The PDK used here is IHP SG13G2 with a modified .lib file: the timing, capacitance and power values were changed, while the .lef, .gds and wire RC files are unchanged. All results below are for the modified .lib, and differ from what the original PDK gives.

===== src/rtl/serial_subtractor_pkg.sv =====
// Shared definitions for the bit-serial subtractor.
//   state_t       : FSM state encoding (2 bits): ST_IDLE, ST_SHIFT, ST_DONE
//   DEFAULT_WIDTH : default operand/result width
package serial_subtractor_pkg;

    typedef enum logic [1:0] {
        ST_IDLE  = 2'd0,
        ST_SHIFT = 2'd1,
        ST_DONE  = 2'd2
    } state_t;

    localparam int DEFAULT_WIDTH = 8;

endpackage : serial_subtractor_pkg


===== src/rtl/serial_subtractor_one_bit.sv =====
// One-bit full subtractor cell: computes a - b - b_in.
//   a, b  : operand bits
//   b_in  : incoming borrow
//   d     : difference bit
//   b_out : outgoing borrow
module one_bit_full_subtractor (
    input  logic a,
    input  logic b,
    input  logic b_in,
    output logic d,
    output logic b_out
);

    assign d     = a ^ b ^ b_in;
    // Borrow when a=0,b=1, or when a==b and a borrow is already pending.
    assign b_out = (~a & b) | (~(a ^ b) & b_in);

endmodule : one_bit_full_subtractor


===== src/rtl/serial_subtractor.sv =====
// Bit-serial subtractor: diff = a - b (mod 2^WIDTH), one bit per clock, LSB first.
//   clk, rst_n  : clock, asynchronous active-low reset
//   start       : launch request, sampled only in IDLE
//   a, b        : minuend / subtrahend, captured on the accepting edge
//   busy        : high while shifting
//   done        : one-cycle completion pulse
//   diff        : last completed result, held until the next completion
//   borrow_out  : final borrow of the last result (1 means a < b)
//   dbg_state   : current FSM state, for observation only
//
// Handshake: start is taken on a rising edge only while IDLE; the operation
// then runs WIDTH shift cycles, raises done for one cycle with diff/borrow_out
// updated on that same edge, and returns to IDLE. Requests outside IDLE are
// dropped, not queued.
module serial_subtractor
    import serial_subtractor_pkg::*;
#(
    parameter int WIDTH = DEFAULT_WIDTH
) (
    input  logic             clk,
    input  logic             rst_n,
    input  logic             start,
    input  logic [WIDTH-1:0] a,
    input  logic [WIDTH-1:0] b,
    output logic             busy,
    output logic             done,
    output logic [WIDTH-1:0] diff,
    output logic             borrow_out,
    output state_t           dbg_state
);

    localparam int CW = $clog2(WIDTH + 1);
    localparam logic [CW-1:0] LAST_CNT = CW'(WIDTH - 1);

    state_t           state_q, state_d;
    logic [CW-1:0]    cnt_q;
    logic [WIDTH-1:0] a_sr, b_sr;
    // Only WIDTH-1 result bits need storing; the last bit comes straight
    // from the cell on the completing edge.
    logic [WIDTH-2:0] res_q;
    logic             bw_q;

    logic             load, shift;
    logic             cell_d, cell_bw;
    logic [WIDTH-1:0] res_full;

    one_bit_full_subtractor u_cell (
        .a     (a_sr[0]),
        .b     (b_sr[0]),
        .b_in  (bw_q),
        .d     (cell_d),
        .b_out (cell_bw)
    );

    assign res_full  = {cell_d, res_q};
    assign dbg_state = state_q;

    always_ff @(posedge clk or negedge rst_n) begin
        if (!rst_n) state_q <= ST_IDLE;
        else        state_q <= state_d;
    end

    always_comb begin
        state_d = state_q;
        load    = 1'b0;
        shift   = 1'b0;
        case (state_q)
            ST_IDLE: begin
                if (start) begin
                    state_d = ST_SHIFT;
                    load    = 1'b1;
                end
            end
            ST_SHIFT: begin
                shift = 1'b1;
                if (cnt_q == LAST_CNT) state_d = ST_DONE;
            end
            ST_DONE:  state_d = ST_IDLE;
            default:  state_d = ST_IDLE;
        endcase
    end

    always_ff @(posedge clk or negedge rst_n) begin
        if (!rst_n) begin
            cnt_q      <= '0;
            a_sr       <= '0;
            b_sr       <= '0;
            res_q      <= '0;
            bw_q       <= 1'b0;
            diff       <= '0;
            borrow_out <= 1'b0;
            busy       <= 1'b0;
            done       <= 1'b0;
        end else begin
            busy <= (state_d == ST_SHIFT);
            done <= (state_d == ST_DONE);
            if (load) begin
                a_sr  <= a;
                b_sr  <= b;
                res_q <= '0;
                bw_q  <= 1'b0;
                cnt_q <= '0;
            end else if (shift) begin
                a_sr  <= a_sr >> 1;
                b_sr  <= b_sr >> 1;
                res_q <= res_full[WIDTH-1:1];
                bw_q  <= cell_bw;
                cnt_q <= cnt_q + 1'b1;
                if (state_d == ST_DONE) begin
                    diff       <= res_full;
                    borrow_out <= cell_bw;
                end
            end
        end
    end

endmodule : serial_subtractor


===== config.mk =====
export PLATFORM = ihp-sg13g2
export DESIGN_NAME = serial_subtractor
export DESIGN_NICKNAME = d
export VERILOG_FILES = /design/src/rtl/serial_subtractor_pkg.sv /design/src/rtl/serial_subtractor_one_bit.sv /design/src/rtl/serial_subtractor.sv
export SDC_FILE = /design/constraint.sdc
export NUM_CORES = 1
export LEC_CHECK = 0
export ABC_CLOCK_PERIOD_IN_PS = 1330
export BUFFER_PORTS_ARGS = -buffer_cell sg13g2_buf_2
export CORE_ASPECT_RATIO = 1.5
export CORE_MARGIN = 20
export CORE_UTILIZATION = 45
export CTS_BUF_LIST = sg13g2_buf_2
export DETAILED_ROUTE_END_ITERATION = 16
export GPL_ROUTABILITY_DRIVEN = 0
export GPL_TIMING_DRIVEN = 0
export LIB_FILES = /design/modified/sg13g2_stdcell_typ_1p20V_25C.lib
export PLACE_DENSITY = 0.71
export SKIP_LAST_GASP = 1
export SLEW_MARGIN = 0
export SYNTH_ARGS = -nofsm -noshare
export SYNTH_HDL_FRONTEND = slang
export SYNTH_SLANG_ARGS = --single-unit

===== constraint.sdc =====
create_clock -name clk -period 1.33 [get_ports clk]
set_input_delay 0.133 -clock clk [delete_from_list [all_inputs] [get_ports clk]]
set_output_delay 0.133 -clock clk [all_outputs]
set_load 0.05 [all_outputs]

===== ihp-sg13g2_excerpts/config.mk =====
# From ihp-sg13g2/config.mk (excerpt)
# A value set with ?= is a default, which the design's own settings replace.
export DONT_USE_CELLS += \
sg13g2_lgcp_1 \
sg13g2_sighold \
sg13g2_slgcp_1 \
sg13g2_dfrbp_2
export IO_PLACER_V ?= Metal2
export IO_PLACER_H ?= Metal3
export MIN_ROUTING_LAYER    ?= Metal2
export MAX_ROUTING_LAYER    ?= Metal5

===== ihp-sg13g2_excerpts/tech.lef =====
# From ihp-sg13g2/lef/sg13g2_tech.lef (excerpt)
LAYER Metal1
  TYPE ROUTING ;
  DIRECTION HORIZONTAL ;
  PITCH 0.42 ;
  WIDTH 0.16 ;
END Metal1
LAYER Metal2
  TYPE ROUTING ;
  DIRECTION VERTICAL ;
  PITCH 0.48 ;
  WIDTH 0.20 ;
END Metal2
LAYER Metal3
  TYPE ROUTING ;
  DIRECTION HORIZONTAL ;
  PITCH 0.42 ;
  WIDTH 0.20 ;
END Metal3
LAYER Metal4
  TYPE ROUTING ;
  DIRECTION VERTICAL ;
  PITCH 0.48 ;
  WIDTH 0.20 ;
END Metal4
LAYER Metal5
  TYPE ROUTING ;
  DIRECTION HORIZONTAL ;
  PITCH 0.42 ;
  WIDTH 0.20 ;
END Metal5
# From ihp-sg13g2/lef/sg13g2_stdcell.lef (excerpt)
SITE CoreSite
  CLASS CORE ;
  SIZE 0.48 BY 3.78 ;
END CoreSite

===== ihp-sg13g2_excerpts/setRC.tcl =====
# From ihp-sg13g2/setRC.tcl (excerpt)
# Resistance in kohm and capacitance in pF, per um of wire. Final timing uses extracted values instead.
set_layer_rc -layer Metal2 -resistance 2.53519E-03 -capacitance 1.69121E-04
set_layer_rc -layer Metal3 -resistance 1.54329E-03 -capacitance 1.82832E-04
set_layer_rc -layer Metal4 -resistance 6.31424E-04 -capacitance 1.66454E-04
set_layer_rc -layer Metal5 -resistance 6.84051E-04 -capacitance 8.57431E-05
set_wire_rc -signal -resistance 2.07259E-03 -capacitance 1.73072E-04
set_wire_rc -clock -resistance 2.48603E-03 -capacitance 1.44812E-04

===== ihp-sg13g2_excerpts/modified/cells.lib =====
/* modified .lib (not the original values) */
/* Excerpt of the modified library that the flow read. It holds, for a selection of cell families,
   the type with the most total area after synthesis. It also covers part of the worst setup path
   after layout. Delay tables are given for some arcs of that path, cut to the rows and columns near
   its slews and loads. Where several tables fit an arc's edges, the slowest sets its delay; tables
   that set no delay on this path are left out. The other tables are samples, cut to their first
   index points. Everything else is left out. */
/* /design/modified/sg13g2_stdcell_typ_1p20V_25C.lib (modified) */
library (sg13g2_stdcell_typ_1p20V_25C) {
  delay_model : table_lookup;
  capacitive_load_unit (1,pf);
  leakage_power_unit : "1pW";
  time_unit : "1ns";
  voltage_unit : "1V";
  nom_voltage : 1.2;
  power_lut_template (POWER_7x7ds1) {
    variable_1 : input_transition_time;
    variable_2 : total_output_net_capacitance;
  }
  lu_table_template (TIMING_DELAY_7x7ds1) {
    variable_1 : input_net_transition;
    variable_2 : total_output_net_capacitance;
  }
  power_lut_template (passive_POWER_7x1ds1) {
    variable_1 : input_transition_time;
  }
  cell (sg13g2_a22oi_1) {
    area : 10.8486;
    cell_leakage_power : 284.673;
    pin (Y) {
      direction : "output";
      function : "!((A1*A2)+(B1*B2))";
      timing () {
        related_pin : "A1";
        timing_sense : negative_unate;
        timing_type : combinational;
        cell_rise (TIMING_DELAY_7x7ds1) {
          index_1 ("0.0186, 0.0966");
          index_2 ("0.001, 0.0234, 0.039");
          values ( \
            "0.0594828, 0.204105, 0.303315", \
            "0.0902308, 0.240742, 0.340362" \
          );
        }
      }
      internal_power () {
        related_pin : "B2";
        rise_power (POWER_7x7ds1) {
          index_1 ("0.0186, 0.0966, 0.174");
          index_2 ("0.001, 0.0234, 0.039");
          values ( \
            "0.00188737, 0.00206559, 0.00205699", \
            "0.00169423, 0.00190067, 0.00194474", \
            "0.00173245, 0.00188651, 0.00188029" \
          );
        }
      }
    }
    pin (A1) {
      direction : "input";
      capacitance : 0.00291739;
    }
    pin (A2) {
      direction : "input";
      capacitance : 0.00290995;
    }
    pin (B1) {
      direction : "input";
      capacitance : 0.0028556;
    }
    pin (B2) {
      direction : "input";
      capacitance : 0.00283447;
    }
  }
  cell (sg13g2_and2_2) {
    area : 10.8864;
    cell_leakage_power : 233.455;
    pin (X) {
      direction : "output";
      function : "(A*B)";
      timing () {
        related_pin : "A";
        timing_sense : positive_unate;
        timing_type : combinational;
        cell_rise (TIMING_DELAY_7x7ds1) {
          index_1 ("0.0966, 0.174");
          index_2 ("0.001, 0.0468, 0.078");
          values ( \
            "0.212011, 0.352827, 0.431601", \
            "0.258596, 0.40282, 0.481791" \
          );
        }
      }
    }
    pin (A) {
      direction : "input";
      capacitance : 0.00243709;
    }
    pin (B) {
      direction : "input";
      capacitance : 0.00245109;
    }
  }
  cell (sg13g2_buf_1) {
    area : 7.2576;
    cell_leakage_power : 127.968;
    pin (X) {
      direction : "output";
      function : "A";
    }
    pin (A) {
      direction : "input";
      capacitance : 0.00219549;
    }
  }
  cell (sg13g2_buf_16) {
    area : 45.36;
    pin (X) {
      direction : "output";
      function : "A";
      timing () {
        related_pin : "A";
        timing_sense : positive_unate;
        timing_type : combinational;
        cell_rise (TIMING_DELAY_7x7ds1) {
          index_1 ("0.0186, 0.0966");
          index_2 ("0.001, 0.3744");
          values ( \
            "0.0973871, 0.226099", \
            "0.162881, 0.29367" \
          );
        }
      }
    }
    pin (A) {
      direction : "input";
      capacitance : 0.0165384;
    }
  }
  cell (sg13g2_dfrbpq_1) {
    area : 48.9888;
    cell_leakage_power : 918.929;
    pin (Q) {
      direction : "output";
      function : "IQ";
    }
    pin (CLK) {
      direction : "input";
      capacitance : 0.00290816;
      internal_power () {
        rise_power (passive_POWER_7x1ds1) {
          index_1 ("0.0186, 0.0966, 0.174");
          values ( \
            "0.00784323, 0.00756895, 0.0075877" \
          );
        }
      }
    }
    pin (D) {
      direction : "input";
      capacitance : 0.0014906;
    }
    pin (RESET_B) {
      direction : "input";
      capacitance : 0.00534099;
    }
    ff (IQ,IQN) {
      clear : "RESET_B'";
      clocked_on : "CLK";
      next_state : "D";
    }
  }
  cell (sg13g2_dfrbpq_2) {
    area : 50.8032;
    pin (Q) {
      direction : "output";
      function : "IQ";
      timing () {
        related_pin : "CLK";
        timing_sense : non_unate;
        timing_type : rising_edge;
        cell_rise (TIMING_DELAY_7x7ds1) {
          index_1 ("0.0186, 0.0966, 0.174, 0.3294");
          index_2 ("0.001, 0.0468, 0.078");
          values ( \
            "0.197625, 0.282309, 0.333709", \
            "0.241933, 0.326606, 0.377967", \
            "0.272244, 0.356898, 0.40821", \
            "0.317544, 0.402161, 0.453547" \
          );
        }
      }
    }
    pin (CLK) {
      direction : "input";
      capacitance : 0.00291801;
    }
    pin (D) {
      direction : "input";
      capacitance : 0.00149444;
    }
    pin (RESET_B) {
      direction : "input";
      capacitance : 0.00538726;
    }
    ff (IQ,IQN) {
      clear : "RESET_B'";
      clocked_on : "CLK";
      next_state : "D";
    }
  }
  cell (sg13g2_inv_1) {
    area : 5.4432;
    cell_leakage_power : 122.856;
    pin (Y) {
      direction : "output";
      function : "!(A)";
      timing () {
        related_pin : "A";
        timing_sense : negative_unate;
        timing_type : combinational;
        cell_rise (TIMING_DELAY_7x7ds1) {
          index_1 ("0.0186, 0.0966");
          index_2 ("0.001, 0.0234, 0.039");
          values ( \
            "0.0318753, 0.13159, 0.198612", \
            "0.0617418, 0.197437, 0.26713" \
          );
        }
      }
    }
    pin (A) {
      direction : "input";
      capacitance : 0.00338359;
    }
  }
  cell (sg13g2_mux2_1) {
    area : 18.144;
    cell_leakage_power : 300.534;
    pin (X) {
      direction : "output";
      function : "(!S*A0)+(S*A1)";
      timing () {
        related_pin : "S";
        timing_sense : negative_unate;
        timing_type : combinational;
        when : "(A0 * !A1)";
        cell_fall (TIMING_DELAY_7x7ds1) {
          index_1 ("0.0186, 0.0966");
          index_2 ("0.001, 0.0234");
          values ( \
            "0.181575, 0.268136", \
            "0.22531, 0.311776" \
          );
        }
      }
      internal_power () {
        related_pin : "S";
        rise_power (POWER_7x7ds1) {
          index_1 ("0.0186, 0.0966, 0.174");
          index_2 ("0.001, 0.0234, 0.039");
          values ( \
            "0.00644451, 0.00671473, 0.00673426", \
            "0.00637966, 0.00663618, 0.00667764", \
            "0.0063575, 0.00656376, 0.00660749" \
          );
        }
      }
    }
    pin (A0) {
      direction : "input";
      capacitance : 0.0025303;
    }
    pin (A1) {
      direction : "input";
      capacitance : 0.002625;
    }
    pin (S) {
      direction : "input";
      capacitance : 0.00459578;
    }
  }
  cell (sg13g2_nand2_1) {
    area : 7.2576;
    cell_leakage_power : 102.369;
    pin (Y) {
      direction : "output";
      function : "!(A*B)";
    }
    pin (A) {
      direction : "input";
      capacitance : 0.00357855;
    }
    pin (B) {
      direction : "input";
      capacitance : 0.00369287;
    }
  }
  cell (sg13g2_nand3_1) {
    area : 9.072;
    pin (Y) {
      direction : "output";
      function : "!(A*B*C)";
      timing () {
        related_pin : "C";
        timing_sense : negative_unate;
        timing_type : combinational;
        cell_fall (TIMING_DELAY_7x7ds1) {
          index_1 ("0.0186, 0.0966");
          index_2 ("0.001, 0.0234");
          values ( \
            "0.0777255, 0.261818", \
            "0.112734, 0.304318" \
          );
        }
      }
    }
    pin (A) {
      direction : "input";
      capacitance : 0.00357091;
    }
    pin (B) {
      direction : "input";
      capacitance : 0.00373177;
    }
    pin (C) {
      direction : "input";
      capacitance : 0.00369417;
    }
  }
  cell (sg13g2_nor2_1) {
    area : 7.2576;
    cell_leakage_power : 97.0205;
    pin (Y) {
      direction : "output";
      function : "!(A+B)";
    }
    pin (A) {
      direction : "input";
      capacitance : 0.00343597;
    }
    pin (B) {
      direction : "input";
      capacitance : 0.00329854;
    }
  }
  cell (sg13g2_nor2_2) {
    area : 10.8864;
    pin (Y) {
      direction : "output";
      function : "!(A+B)";
      timing () {
        related_pin : "B";
        timing_sense : negative_unate;
        timing_type : combinational;
        cell_rise (TIMING_DELAY_7x7ds1) {
          index_1 ("0.174, 0.3294");
          index_2 ("0.001, 0.0234");
          values ( \
            "0.0733323, 0.190703", \
            "0.090615, 0.241896" \
          );
        }
      }
    }
    pin (A) {
      direction : "input";
      capacitance : 0.00655775;
    }
    pin (B) {
      direction : "input";
      capacitance : 0.00633288;
    }
  }
  cell (sg13g2_o21ai_1) {
    area : 9.072;
    cell_leakage_power : 146.902;
    pin (Y) {
      direction : "output";
      function : "!((A1+A2)*B1)";
      timing () {
        related_pin : "A1";
        timing_sense : negative_unate;
        timing_type : combinational;
        cell_rise (TIMING_DELAY_7x7ds1) {
          index_1 ("0.0186, 0.0966");
          index_2 ("0.001, 0.0234, 0.039");
          values ( \
            "0.0782046, 0.261644, 0.387251", \
            "0.111558, 0.299557, 0.425496" \
          );
        }
      }
    }
    pin (A1) {
      direction : "input";
      capacitance : 0.0034727;
    }
    pin (A2) {
      direction : "input";
      capacitance : 0.00344082;
    }
    pin (B1) {
      direction : "input";
      capacitance : 0.00330592;
    }
  }
  cell (sg13g2_xnor2_1) {
    area : 14.5152;
    cell_leakage_power : 372.005;
    pin (Y) {
      direction : "output";
      function : "!(A^B)";
      timing () {
        related_pin : "A";
        timing_sense : non_unate;
        timing_type : combinational;
        cell_rise (TIMING_DELAY_7x7ds1) {
          index_1 ("0.0186, 0.0966, 0.174");
          index_2 ("0.001, 0.0234");
          values ( \
            "0.0614676, 0.210649", \
            "0.0925897, 0.246999", \
            "0.111923, 0.278395" \
          );
        }
      }
    }
    pin (A) {
      direction : "input";
      capacitance : 0.00573423;
    }
    pin (B) {
      direction : "input";
      capacitance : 0.00519008;
    }
  }
}

The following results are with the modified .lib, not the original.
## Word level (Yosys, flattened, before mapping)

Cells that the tools add are included.

| storage, ports and cells | value |
|---|---|
| flip-flop bits (word level) | 41 |
| output and inout port bits | 13 |
| bits of input ports | 19 |
| logic and storage cells | 42 |

| operators by class | value |
|---|---|
| bitwise operators | 8 |
| equality and inequality tests | 4 |
| reductions and logical operators | 3 |
| add/subtract/negate cells | 1 |
| muxes and demuxes | 16 |

Operator list:

| operator | count |
|---|---|
| two-way mux 8 bit | 4 |
| two-way mux 7 bit | 2 |
| two-way mux 4 bit | 2 |
| two-way mux 1 bit | 5 |
| adder 4 x 1 -> 4 bit, second input constant | 1 |
| equality test 2 x 1 -> 1 bit, second input constant | 2 |
| equality test 4 x 3 -> 1 bit, second input constant | 1 |
| two-way mux 2 bit | 2 |
| one-hot mux 2 bit (2 select lines) | 1 |
| inverter 1 bit | 3 |
| AND reduction 3 bit | 1 |
| AND 1 bit | 2 |
| equality test 2 bit, second input constant | 1 |
| zero test 2 bit | 1 |
| nonzero test 2 bit | 1 |
| XOR 1 bit | 2 |
| bitwise OR 1 bit | 1 |

## Logic depth before layout (Yosys ltp)

| depth | value |
|---|---|
| depth after elaboration | 6 |
| depth in mapped cells | 5 |
| gate-level depth less buffers | 4 |

## Hierarchy

From an unflattened synthesis, not the netlist that was laid out.

| second synthesis, totals | value |
|---|---|
| cell total of the unflattened synthesis | 155 |
| area, all modules | 3181.3 sq um |

By module, submodules not included:

| module | sequential area each (sq um) | times used | cells each | area each (sq um) |
|---|---|---|---|---|
| serial_subtractor | 1910.6 | 1 | 150 | 3128.7 |
| one_bit_full_subtractor | 0.0 | 1 | 5 | 52.6 |

## Worst setup path after synthesis

OpenSTA, ideal clock, no wires.

| timing | value |
|---|---|
| kind | register to register |
| from | register state_q[0], in the netlist dbg_state[0] |
| to | register diff[0] |
| buffers on the path | 1 |
| arrival | 1.297 ns |
| cell stages (with the launch flop) | 5 |
| setup time | 0.151 ns |
| required time | 1.179 ns |
| slack | -0.118 ns |
| clock period less this slack | 1.448 ns |
| cell sequence | dfrbpq_1 -> nor2b_2 -> and2_2 -> buf_8 -> mux2_1 |

| on the way | value |
|---|---|
| cells in the longest elaborated chain, start to end | 4 |
| elaborated cells between the ends (all ways) | 10 |
| classes of those cells | 2 x eq/ne; 5 x mux; 1 x bitwise; 2 x reduce/logical |

Ends and longest elaborated chain:

| item | RTL line | source |
|---|---|---|
| start: declaration | serial_subtractor.sv:35 | `state_t state_q, state_d;` |
| start signal: assignment | serial_subtractor.sv:60 | `else state_q <= state_d;` |
| equality test 2 x 1 -> 1 bit or zero test 2 bit (tied branches) | serial_subtractor.sv:67 | `case (state_q)` |
| one-hot mux 2 bit (2 select lines) (*) | serial_subtractor.sv:67 |  |
| named net state_d[1] | serial_subtractor.sv:35 |  |
| equality test 2 bit (*) | serial_subtractor.sv:109 | `if (state_d == ST_DONE) begin` |
| AND reduction 3 bit (no line) (*) | n/a |  |
| end signal: assignment | serial_subtractor.sv:110 | `diff <= res_full;` |
| end: declaration | serial_subtractor.sv:27 | `output logic [WIDTH-1:0] diff,` |

The timed path passes the listed nets; every way through them passes the cells marked *.
A chain may end at the register's enable or synchronous reset.

## Worst setup path after layout

| timing | value |
|---|---|
| from | register cnt_q[0] |
| to | register diff[4] |

| on the way | value |
|---|---|
| cells in the longest elaborated chain, start to end | 5 |

Ends and longest elaborated chain:

| item | RTL line | source |
|---|---|---|
| start: declaration | serial_subtractor.sv:36 | `logic [CW-1:0] cnt_q;` |
| start signal: assignment | serial_subtractor.sv:108 | `cnt_q <= cnt_q + 1'b1;` |
| equality test 4 x 3 -> 1 bit | serial_subtractor.sv:76 | `if (cnt_q == LAST_CNT) state_d = ST_DONE;` |
| two-way mux 2 bit | serial_subtractor.sv:76 |  |
| one-hot mux 2 bit (2 select lines) | serial_subtractor.sv:67 |  |
| named net state_d[1] | serial_subtractor.sv:35 |  |
| equality test 2 bit | serial_subtractor.sv:109 |  |
| AND reduction 3 bit (no line) | n/a |  |

The timed path passes the listed nets, and every way through them passes these cells.

## The excerpt's cells in the synthesized netlist

Instances and area:

| library cell | count | area (sq um) |
|---|---|---|
| dfrbpq_1 | 39 | 1910.6 |
| a22oi_1 | 39 | 423.1 |
| mux2_1 | 12 | 217.7 |
| o21ai_1 | 18 | 163.3 |
| buf_1 | 9 | 65.3 |
| inv_1 | 10 | 54.4 |
| nand2_1 | 4 | 29.0 |
| xnor2_1 | 2 | 29.0 |
| nor2_1 | 3 | 21.8 |
| nor2_2 | 2 | 21.8 |
| and2_2 | 1 | 10.9 |
| nand3_1 | 1 | 9.1 |
| other types (8) | 12 | 141.5 |
| all cells | 152 | 3097.5 |

## Cell delays on the worst setup path of the routed design

Loads are pin plus wire capacitance. Wire resistance can move a delay away from a plain table lookup.

| start of the path | value |
|---|---|
| kind | register to register |
| clock arrival at the launching flip-flop | 0.4753 ns |

Arc by arc:

| library cell | timing arc | transitions | input wire delay (ns) | slew at the input (ns) | output load (pF) | cell delay (ns) |
|---|---|---|---|---|---|---|
| dfrbpq_2 | CLK to Q | rise to rise | 0.0000 | 0.1214 | 0.0089 | 0.2661 |
| nand3_1 | C to Y | rise to fall | 0.0001 | 0.0387 | 0.0132 | 0.1878 |
| nor2_2 | B to Y | fall to rise | 0.0003 | 0.1757 | 0.0104 | 0.1231 |
| and2_2 | A to X | rise to rise | 0.0001 | 0.0987 | 0.0120 | 0.2471 |
| buf_8 | A to X | rise to rise | 0.0001 | 0.0781 | 0.0254 | 0.1641 |
| buf_16 | A to X | rise to rise | 0.0004 | 0.0491 | 0.0459 | 0.1384 |
| mux2_1 | S to X | rise to fall | 0.0008 | 0.0455 | 0.0031 | 0.2048 |

| at the end point | value |
|---|---|
| arrival | 1.8085 ns |
| required time | 1.6652 ns |
| slack | -0.1432 ns |

The following results are with the modified .lib, not the original.
==> run metrics <==
final instance area 4340 um^2; DR iter-0 viols 77; fin nets 264; worst endpoint required time 1.67 ns; leakage 221 nW; Primary FF master, synth dfrbpq_1; PortBufs 31; total number of vias 1563; status finished, violations left; final setup fails 8; Min Hold Slack 0.146 ns; top sig layer Metal4; Metal2 WL 3790 um; DPL Wire Length 4790 um; Placed Area 3510 um^2; commonest cells after routing, fill and taps aside buf_2, a22oi_1, dfrbpq_1; Row Count 26; worst-case clock buffer depth 2; Filler cells 290; Slew headroom 0.818; number of distinct library cells after synthesis 20; critical path class register to register; starting density of the core 0.469; register area share after synthesis 0.617; Antenna Nets Post-Route 0; vias in the first global route 1544; Syn Nets 171; worst skew pair latency 0.48 ns; Final min period 1.47 ns; initial antenna violation count 0; die height 142 um; Final Total Pwr 0.00362 W; maximum VDD drop 5.29 mV; Crit. End Element register; syn_area_per_cell 20.4 um^2; Tot GR Track Use 0.0648; 1st-pass router iterations 4; Hold Vio Cnt, Final 0; clock skew 0.0200 ns; Root Buffer buf_2; max-fanout violation count 0; failing checks setup timing; Final Cycle Share 1.11; DIE WIDTH 108 um; Final Max Tran Viols 0; H-tree depth 3; largest net degree at the start of global routing 9; crit-path max FO 8; Worst-path clk slew 0.12 ns; tap cell count 0; total grt overflow 0; slowest cell on the critical path dfrbpq_2; pre-CTS WS -0.581 ns; routed len/inst 27.1 um; yosys warns 1; Metal4 WL 298 um; area grow syn2layout 40.2%; Synth Instances 152; RSZ-0062 raised after global routing true; setup ws final -0.143 ns; slowest stage delay, CP 0.27 ns; DR WL Metal3 2660 um; commonest non-fill, non-tap cell in the layout buf_2; max-cap violations 0; core footprint 6600 um^2; die area 15300 um^2; Mapped Area 3100 um^2; vias per cell 6.28; cts bufs inserted 9; synthesis-stage register bit count 39; Worst Path Arrival 1.81 ns; Peak Freq 679 MHz; fraction of layout cells with a size suffix above 1 0.289; worst-margin pin slew 0.458 ns; CTS tree built; WL final 6750 um; # IOs 32; # DRC 0; first-pass GRT wire length 10400 um; Hold Crit Class primary input to register; Critical Path Start Type register; PwrDens 833 nW/um^2; CTS Sinks 39; fin util 0.658; antenna cell count 0; CP Cell Sequence nand3_1 -> nor2_2 -> and2_2 -> buf_8 -> buf_16 -> mux2_1
-- stage by stage --
step,instances,TNS [ns]
floorplan,152,0
global placement,183,-0.695
detailed placement,199,-11.14
CTS,245,-1.52
global route,249,-2.18
finish,249,-1.06
-- area by class of cell --
| cell class | count | area, um^2 | share of cell area |
|---|---|---|---|
| clock buffer | 14 | 127 | 0.0292 |
| timing repair buffer | 82 | 1010 | 0.233 |
| sequential | 39 | 1920 | 0.442 |
| buffer | 12 | 205 | 0.0472 |
| inverter | 11 | 61.7 | 0.0142 |
| multi-input combinational | 90 | 1010 | 0.234 |
| clock inverter | 1 | 5.44 | 0.00125 |
-- sequential cells by signal, indices dropped and copies added, names as in the netlist --
name	count
diff	8
cnt_q	4
done	1
bw_q	1
b_sr	8
a_sr	8
res_q	7
dbg_state	1
borrow_out	1
-- critical path, delay by kind of cell, from the launching register on --
kind	cells	cell delay, ns
AND/OR/NAND/NOR	3	0.56
flip-flops	1	0.27
buffers and inverters	2	0.30
multiplexers	1	0.20
-- report_power, final --
| group | switching [W] | internal (W) |
|---|---|---|
| registers | 0.000234 | 0.00160 |
| clock network | 0.000258 | 0.000150 |
| logic | 0.000806 | 0.000575 |
| total | 0.00130 | 0.00232 |
-- metal layers --
metal   global-route usage  vias to the layer above
Metal1                   -                      782
Metal2               0.183                      735
Metal3              0.0866                       46
Metal4                   0                        0
Metal5                   0                        -
-- synth_stat cells, types with 2 or more instances --
| master | n | area, um^2 |
|---|---|---|
| mux2_1 | 12 | 218 |
| o21ai_1 | 18 | 163 |
| nor2_1 | 3 | 21.8 |
| xnor2_1 | 2 | 29.0 |
| buf_1 | 9 | 65.3 |
| nor2_2 | 2 | 21.8 |
| nand2_1 | 4 | 29.0 |
| a21o_1 | 3 | 38.1 |
| a22oi_1 | 39 | 423 |
| inv_1 | 10 | 54.4 |
| dfrbpq_1 | 39 | 1910 |
| a21oi_1 | 3 | 27.2 |
-- final timing paths --
kind	start	cells after the start	slack [ns]	to
max	cnt_q[0]	6	-0.14	diff[4]
min in group asynchronous	rst_n	2	0.31	b_sr[7]
max in group asynchronous	rst_n	3	0.39	a_sr[7]
min reg2reg	res_q[4]	2	0.40	res_q[3]
max reg2reg	cnt_q[0]	6	-0.14	diff[4]
min	start	4	0.15	b_sr[5]
-- cells by family (layout without fill, tap and decap cells) --
logic type      Yosys count  after routing  synth area share
flops                    39             39             0.617
mux                      12             12            0.0703
simple gates             13             13            0.0369
xor+xnor                  2              2           0.00937
buf+inv                  23            120            0.0562
compound gates           63             63             0.210
-- what timing repair did --
action                                 4_1_cts  5_1_grt
hold buffers                                16        0
pin swaps                                    6        5
resized for setup                           30       15
setup buffers                               19        5
endpoints found under the hold margin       16        0
setup endpoints to repair                   37       37
(Power assumes the default switching activity.)
